$ cat src/rtl/rv_muldiv_unit_pkg.sv
// rtl/rv_muldiv_unit_pkg.sv - funct3 encodings, FSM states and op decode helpers for the M-extension unit
package rv_muldiv_unit_pkg;

  localparam logic [2:0] F3_MUL    = 3'b000;
  localparam logic [2:0] F3_MULH   = 3'b001;
  localparam logic [2:0] F3_MULHSU = 3'b010;
  localparam logic [2:0] F3_MULHU  = 3'b011;
  localparam logic [2:0] F3_DIV    = 3'b100;
  localparam logic [2:0] F3_DIVU   = 3'b101;
  localparam logic [2:0] F3_REM    = 3'b110;
  localparam logic [2:0] F3_REMU   = 3'b111;

  typedef enum logic [2:0] {
    S_IDLE,
    S_MUL,
    S_DIV_PREP,
    S_DIV_ITER,
    S_DIV_FIX,
    S_DONE
  } md_state_t;

  function automatic logic is_div_op(input logic [2:0] f3);
    return (f3 == F3_DIV) || (f3 == F3_DIVU) || (f3 == F3_REM) || (f3 == F3_REMU);
  endfunction

  function automatic logic is_signed_div(input logic [2:0] f3);
    return (f3 == F3_DIV) || (f3 == F3_REM);
  endfunction

  function automatic logic is_rem_op(input logic [2:0] f3);
    return (f3 == F3_REM) || (f3 == F3_REMU);
  endfunction

  function automatic logic is_mul_high(input logic [2:0] f3);
    return (f3 == F3_MULH) || (f3 == F3_MULHSU) || (f3 == F3_MULHU);
  endfunction

endpackage

$ cat src/rtl/muldiv_div_iter.sv
// rtl/muldiv_div_iter.sv - radix-2 restoring divider datapath, one quotient bit per step
module muldiv_div_iter #(
  parameter int XLEN = 32
) (
  input  logic            clk,
  input  logic            rst,
  input  logic            load,
  input  logic            step,
  input  logic [XLEN-1:0] dividend,
  input  logic [XLEN-1:0] divisor,
  output logic [XLEN-1:0] quotient,
  output logic [XLEN-1:0] remainder,
  output logic            last
);
  localparam int CW = $clog2(XLEN);

  logic [CW-1:0]   cnt;
  logic [XLEN-1:0] dvsr;
  logic [XLEN:0]   shifted;
  logic [XLEN+1:0] diff;
  logic            unused_diff_bit;

  // The dividend is shifted out of the quotient register MSB-first while quotient bits enter at the LSB.
  assign shifted         = {remainder, quotient[XLEN-1]};
  assign diff            = {1'b0, shifted} - {2'b00, dvsr};
  assign last            = (cnt == '0);
  assign unused_diff_bit = diff[XLEN];

  always_ff @(posedge clk) begin
    if (rst) begin
      quotient  <= '0;
      remainder <= '0;
      dvsr      <= '0;
      cnt       <= '0;
    end else if (load) begin
      quotient  <= dividend;
      remainder <= '0;
      dvsr      <= divisor;
      cnt       <= CW'(XLEN - 1);
    end else if (step) begin
      remainder <= diff[XLEN+1] ? shifted[XLEN-1:0] : diff[XLEN-1:0];
      quotient  <= {quotient[XLEN-2:0], ~diff[XLEN+1]};
      cnt       <= cnt - 1'b1;
    end
  end

endmodule

$ cat src/rtl/rv_muldiv_unit.sv
// rtl/rv_muldiv_unit.sv - multi-cycle RV32M/RV64M multiply/divide unit beside the EX-stage ALU
module rv_muldiv_unit
  import rv_muldiv_unit_pkg::*;
#(
  parameter int XLEN        = 32,
  parameter int MUL_LATENCY = 2,
  parameter int TAG_W       = 5
) (
  input  logic             clk,
  input  logic             rst,
  input  logic             start,
  input  logic [2:0]       funct3,
  input  logic [XLEN-1:0]  rs1,
  input  logic [XLEN-1:0]  rs2,
  input  logic [TAG_W-1:0] rd_tag,
  input  logic             flush,
  output logic             busy,
  output logic             done,
  output logic [XLEN-1:0]  result,
  output logic [TAG_W-1:0] done_tag
);
  localparam logic [XLEN-1:0] MOST_NEG = {1'b1, {(XLEN-1){1'b0}}};
  localparam int              PW       = 2 * XLEN + 2;

  md_state_t        state;
  logic [2:0]       f3_q;
  logic [XLEN-1:0]  a_q, b_q;
  logic [TAG_W-1:0] tag_q;
  logic [XLEN:0]    ma_q, mb_q;
  logic             q_neg, r_neg;
  logic [2:0]       mcnt;

  logic accept, div_zero, div_ovf, a_sx, b_sx;

  always_comb begin
    accept   = start && !busy && !flush && (state == S_IDLE);
    div_zero = (rs2 == '0);
    div_ovf  = is_signed_div(funct3) && (rs1 == MOST_NEG) && (rs2 == '1);
    a_sx     = (funct3 == F3_MULH) || (funct3 == F3_MULHSU);
    b_sx     = (funct3 == F3_MULH);
  end

  // One signed XLEN+1 by XLEN+1 multiplier covers all four multiply flavours.
  logic signed [PW-1:0] pa, pb;
  logic [PW-1:0]        prod, mul_tap;
  logic [XLEN-1:0]      mul_res;
  logic                 unused_mul_msbs;

  assign pa              = {{(XLEN+1){ma_q[XLEN]}}, ma_q};
  assign pb              = {{(XLEN+1){mb_q[XLEN]}}, mb_q};
  assign prod            = pa * pb;
  assign mul_res         = is_mul_high(f3_q) ? mul_tap[2*XLEN-1:XLEN] : mul_tap[XLEN-1:0];
  assign unused_mul_msbs = ^mul_tap[PW-1:2*XLEN];

  if (MUL_LATENCY == 1) begin : g_no_chain
    assign mul_tap = prod;
  end else begin : g_chain
    logic [PW-1:0] stage [MUL_LATENCY-1];
    always_ff @(posedge clk) begin
      stage[0] <= prod;
      for (int i = 1; i < MUL_LATENCY - 1; i++) stage[i] <= stage[i-1];
    end
    assign mul_tap = stage[MUL_LATENCY-2];
  end

  logic            sd_q, div_last;
  logic [XLEN-1:0] a_abs, b_abs, quo, rem, quo_fix, rem_fix, spec_res;

  always_comb begin
    sd_q    = is_signed_div(f3_q);
    a_abs   = (sd_q && a_q[XLEN-1]) ? -a_q : a_q;
    b_abs   = (sd_q && b_q[XLEN-1]) ? -b_q : b_q;
    quo_fix = q_neg ? -quo : quo;
    rem_fix = r_neg ? -rem : rem;
    // Only divide-by-zero and signed overflow ever reach S_DONE.
    if (b_q == '0) spec_res = is_rem_op(f3_q) ? a_q : '1;
    else           spec_res = is_rem_op(f3_q) ? '0  : a_q;
  end

  muldiv_div_iter #(.XLEN(XLEN)) u_div_iter (
    .clk       (clk),
    .rst       (rst),
    .load      (state == S_DIV_PREP),
    .step      (state == S_DIV_ITER),
    .dividend  (a_abs),
    .divisor   (b_abs),
    .quotient  (quo),
    .remainder (rem),
    .last      (div_last)
  );

  always_ff @(posedge clk) begin
    if (rst) begin
      state    <= S_IDLE;
      busy     <= 1'b0;
      done     <= 1'b0;
      result   <= '0;
      done_tag <= '0;
      f3_q     <= '0;
      a_q      <= '0;
      b_q      <= '0;
      tag_q    <= '0;
      ma_q     <= '0;
      mb_q     <= '0;
      q_neg    <= 1'b0;
      r_neg    <= 1'b0;
      mcnt     <= '0;
    end else begin
      done <= 1'b0;
      // busy stays up through the done cycle so a held start is taken only afterwards.
      if (done) busy <= 1'b0;
      if (state == S_IDLE) begin
        if (accept) begin
          busy  <= 1'b1;
          f3_q  <= funct3;
          a_q   <= rs1;
          b_q   <= rs2;
          tag_q <= rd_tag;
          ma_q  <= {a_sx & rs1[XLEN-1], rs1};
          mb_q  <= {b_sx & rs2[XLEN-1], rs2};
          mcnt  <= '0;
          if (!is_div_op(funct3))      state <= S_MUL;
          else if (div_zero || div_ovf) state <= S_DONE;
          else                          state <= S_DIV_PREP;
        end
      end else if (flush) begin
        state <= S_IDLE;
        busy  <= 1'b0;
      end else begin
        case (state)
          S_MUL: begin
            if (mcnt == 3'(MUL_LATENCY - 1)) begin
              done     <= 1'b1;
              result   <= mul_res;
              done_tag <= tag_q;
              state    <= S_IDLE;
            end else begin
              mcnt <= mcnt + 3'd1;
            end
          end
          S_DIV_PREP: begin
            q_neg <= sd_q && (a_q[XLEN-1] ^ b_q[XLEN-1]);
            r_neg <= sd_q && a_q[XLEN-1];
            state <= S_DIV_ITER;
          end
          S_DIV_ITER: begin
            if (div_last) state <= S_DIV_FIX;
          end
          S_DIV_FIX: begin
            done     <= 1'b1;
            result   <= is_rem_op(f3_q) ? rem_fix : quo_fix;
            done_tag <= tag_q;
            state    <= S_IDLE;
          end
          S_DONE: begin
            done     <= 1'b1;
            result   <= spec_res;
            done_tag <= tag_q;
            state    <= S_IDLE;
          end
          default: state <= S_IDLE;
        endcase
      end
    end
  end

endmodule

$ cat config.mk
export PLATFORM = ihp-sg13g2
export DESIGN_NAME = rv_muldiv_unit
export DESIGN_NICKNAME = d
export VERILOG_FILES = /design/src/rtl/rv_muldiv_unit_pkg.sv /design/src/rtl/muldiv_div_iter.sv /design/src/rtl/rv_muldiv_unit.sv
export SDC_FILE = /design/constraint.sdc
export NUM_CORES = 2
export LEC_CHECK = 0
export BUFFER_PORTS_ARGS = -buffer_cell sg13g2_buf_4
export CAP_MARGIN = 10
export CORE_MARGIN = 25
export CORE_UTILIZATION = 70
export DETAILED_ROUTE_END_ITERATION = 12
export HOLD_SLACK_MARGIN = 0.03
export PLACE_DENSITY = 0.87
export SLEW_MARGIN = 5
export SYNTH_ARGS = -nofsm -noshare
export SYNTH_HDL_FRONTEND = slang
export SYNTH_HIERARCHICAL = 1
export SYNTH_SLANG_ARGS = --single-unit
$ cat constraint.sdc
create_clock -name clk -period 10.6 [get_ports clk]
set_clock_uncertainty 0.15 [all_clocks]
set_input_delay 1.59 -clock clk [delete_from_list [all_inputs] [get_ports clk]]
set_output_delay 1.59 -clock clk [all_outputs]
set_load 0.1 [all_outputs]
==> impl_metrics.csv <==
group,metric,value,unit
synth,dominantRegCellSynth,"dfrbpq_1",
setup_path,slowest_delay,420,ps
power_and_ir_drop,p_int,2899,uW
setup_path,critPathRequiredTime,10600,ps
synth,netlist_instances,11720,
clocking,path_clk_slew,30,ps
grt,first_global_vias,69310,
clocking,cts_resized,0,
sta,hold_viol,0,
place,portBuffers,114,
worst_hold_path,min_path_type,"flop to flop",
setup_path,crit_arrival,7430,ps
final_layout,syn2layout_area_growth,-3.899,%
clocking,cts_sinks,286,
floorplan,dieArea,237200,sq um
sta,post-route-min-period,7424,ps
place,gp_congestion,0.6271,
sta,tightest_slew,688.8,ps
synth,syn_avg_cell_area,11.41,sq um
power_and_ir_drop,p_leak,4.422,uW
sta,drv_fanout,0,
sta,fin_tns_setup,0,ps
power_and_ir_drop,peakVddDrop,3.094,mV
grt,grt-ovfl-total,0,
power_and_ir_drop,swShare,0.3640,
run,maxCapViolCount,0,
power_and_ir_drop,clockPowerShare,0.227,
synth,netlist_area,133700,sq um
setup_path,cp_slowest_cell,"a221oi_1",
floorplan,die_y,487.1,microns
place,place.detailed.hpwl,271.2,mm
detailed_routing,wire_per_inst,27.57,microns
floorplan,fp-row-count,115,
power_and_ir_drop,switchingPower,1661,uW
detailed_routing,ant_nets,0,
setup_path,cpMostUsedCell,"o21ai_1",
power_and_ir_drop,comb_power_share,0.402,
clocking,cts_hold_buf,0,
floorplan,start_util,0.7050,
detailed_routing,post-route-drc-count,0,
final_layout,drive_above_1_share,0.02264,
sta,whs,154.4,ps
synth,ys_types,43,
clocking,htree_levels,3,
clocking,cts-root-buf,"buf_16",
setup_path,rrSetupSlack,3180,ps
clocking,worstSkewPairLatency,280,ps
grt,grt_usage,0.1666,
power_and_ir_drop,powerDensity,35.52,nW/um^2
detailed_routing,routed_wl,320.3,mm
clocking,cts_setup_buffers,0,
power_and_ir_drop,seq_power_share,0.371,
floorplan,dieWidth,487.1,microns
final_layout,fillCellCount,9972,
sta,fin_crit_sh,0.7003,
floorplan,core,189700,sq um
sta,max_slew_margin,0.7253,
setup_path,path_class,"flop to flop",
synth,ys_seq_elements,286,
synth,ys_warn_count,4,
clocking,cts_made_buffers,45,
detailed_routing,vias_per_cell,6.782,
clocking,cts_tree,"built",
power_and_ir_drop,totalPowerFinal,4565,uW
setup_path,end_kind,"flop",
detailed_routing,dr.first_iter.drc_count,8377,
grt,grt_max_degree,9,
floorplan,num_io_pins,115,
setup_path,crit_path_max_fanout,8,
run_status,outcome,"completed",
floorplan,well_tap_count,0,
grt,grt_antenna_before_repair,1,
detailed_routing,firstDrtPassIters,6,
detailed_routing,vias,78810,
sta,finalSetupViolations,0,
sta,maxSlewViolCount,0,
sta,fmax,134.7,MHz
sta,rsz0062_at_grt,"no",
clocking,clk_path_buf_depth,3,
grt,grt_pass1_wl,478.6,mm
setup_path,start_kind,"flop",
synth,ys_seq_area_frac,0.1048,
final_layout,finalNetCount,11690,
## state kept, by name, indices dropped and copies added (netlist names)
register / cells
a_q: 31
g_chain.stage: 64
ma_q: 2
mcnt: 3
done_tag: 5
u_div_iter/quotient: 32
f3_q: 3
u_div_iter/remainder: 32
tag_q: 5
q_neg: 1
done: 1
state: 3
result: 32
r_neg: 1
busy: 1
mb_q: 2
b_q: 31
u_div_iter/dvsr: 32
u_div_iter/cnt: 5
## synthesized netlist by cell type, types with 6 or more instances
master / count / area (sq um)
nand2_1: 2142 / 15550
xnor2_1: 1870 / 27140
o21ai_1: 1114 / 10110
a21oi_1: 828 / 7512
buf_1: 783 / 5683
nor2_1: 774 / 5617
xor2_1: 561 / 8143
and2_1: 307 / 2785
or2_1: 287 / 2604
dfrbpq_1: 286 / 14010
nand2b_1: 274 / 2486
buf_8: 248 / 5850
inv_1: 247 / 1344
a22oi_1: 246 / 2669
a21o_1: 235 / 2985
nand4_1: 214 / 2330
nor2b_1: 176 / 1597
nand3_1: 170 / 1542
buf_2: 153 / 1388
nor3_1: 131 / 1188
buf_4: 107 / 1553
mux2_1: 103 / 1869
or3_1: 73 / 927.2
a221oi_1: 66 / 958.0
and3_1: 57 / 723.9
buf_16: 55 / 2495
nor4_1: 42 / 457.2
nand3b_1: 33 / 419.1
nor2_2: 27 / 293.9
nand2_2: 26 / 283.0
and4_1: 23 / 333.8
a21oi_2: 16 / 232.2
or2_2: 10 / 108.9
or4_1: 9 / 130.6
nor4_2: 7 / 152.4
nor3_2: 6 / 97.98
## stage by stage
stage	utilization	setup WS (ps)	cells	instance area, sq um
floorplan	-	5521	12000	135800
global placement	0.6657	3604	11570	126300
detailed placement	0.6657	3446	11570	126300
CTS	0.6775	3445	11620	128500
global route	0.6775	2629	11620	128500
finish	0.6775	3176	11620	128500
## layout make-up
cell class              count  area, sq um  share of cell area
flip-flops and latches    286        14010              0.1090
repair buffers            913         7454             0.05800
inverters                 249         1359             0.01058
multi-input cells        9834       101400              0.7888
clock buffers              49         2223             0.01730
clock inverters             2        10.89          0.00008471
tie cells                 286         2076             0.01615
diodes                      1        5.443          0.00004236
## layer usage
metal	track usage	wire [microns]
Metal2	0.3994	139500
Metal3	0.2550	135200
Metal4	0.02352	42210
Metal5	0.004050	3445
## power groups by stage
| stage | logic, uW | clock network [uW] | registers [uW] |
|---|---|---|---|
| 4_1_cts | 1780 | 1020 | 1690 |
| 2_1_floorplan | 1620 | 0 | 1640 |
| 3_3_place_gp | 1710 | 0 | 1700 |
| 6_report | 1840 | 1030 | 1690 |
| 5_1_grt | 1970 | 1060 | 1690 |
| 3_5_place_dp | 1770 | 0 | 1700 |
## cell usage in the layout, fill, tap and decap left out, types with 2 or more instances in the layout
cell type / n
dfrbpq_1: 286
nand2_1: 2142
or2_1: 287
nor2b_1: 176
nand3b_1: 33
nor2_2: 27
a22oi_1: 246
a21oi_2: 16
tiehi: 286
xnor2_1: 1870
xor2_1: 561
nor3_1: 131
nand2b_2: 2
nand2_2: 26
a21oi_1: 828
buf_4: 114
nor2_1: 774
a21o_1: 235
nor4_2: 7
mux2_1: 103
nand4_1: 214
o21ai_1: 1114
nor2b_2: 2
buf_16: 49
inv_1: 249
nor3_2: 6
a221oi_1: 66
inv_2: 2
or2_2: 10
nand3_1: 170
and3_1: 57
or3_1: 73
and4_1: 23
nor4_1: 42
or4_1: 9
buf_1: 799
and2_1: 307
nand2b_1: 274
## kinds of logic (layout without fill, tap and decap cells)
family	after synthesis	after routing	synth area share
AOI/OAI and AO/OA	2505	2505	0.1829
xor gates and xnor gates	2431	2431	0.2639
buffers and inverters	1595	1213	0.1371
DFF	286	286	0.1048
muxes	104	104	0.01426
other	2	287	0.0001086
and+or+nand+nor	4794	4794	0.2969
## final timing paths
check,from,to,cells after the start
setup / recovery,a_q[3]$_SDFFE_PP0P_,g_chain.stage[0][62]$_DFF_P_,39
hold / removal,result[25]$_SDFFE_PP0P_,result[25]$_SDFFE_PP0P_,2
setup reg to reg,a_q[3]$_SDFFE_PP0P_,g_chain.stage[0][62]$_DFF_P_,39
hold reg to reg,result[25]$_SDFFE_PP0P_,result[25]$_SDFFE_PP0P_,2
## critical path: cells and delay by family (launching register included)
family / cells / cell delay [ps]
AO/OA/AOI/OAI: 20 / 3560
buffers and inverters: 6 / 1260
AND/OR/NAND/NOR: 7 / 1090
XOR/XNOR: 6 / 1010
flip-flops: 1 / 210
Power figures use the tool's default switching activity.
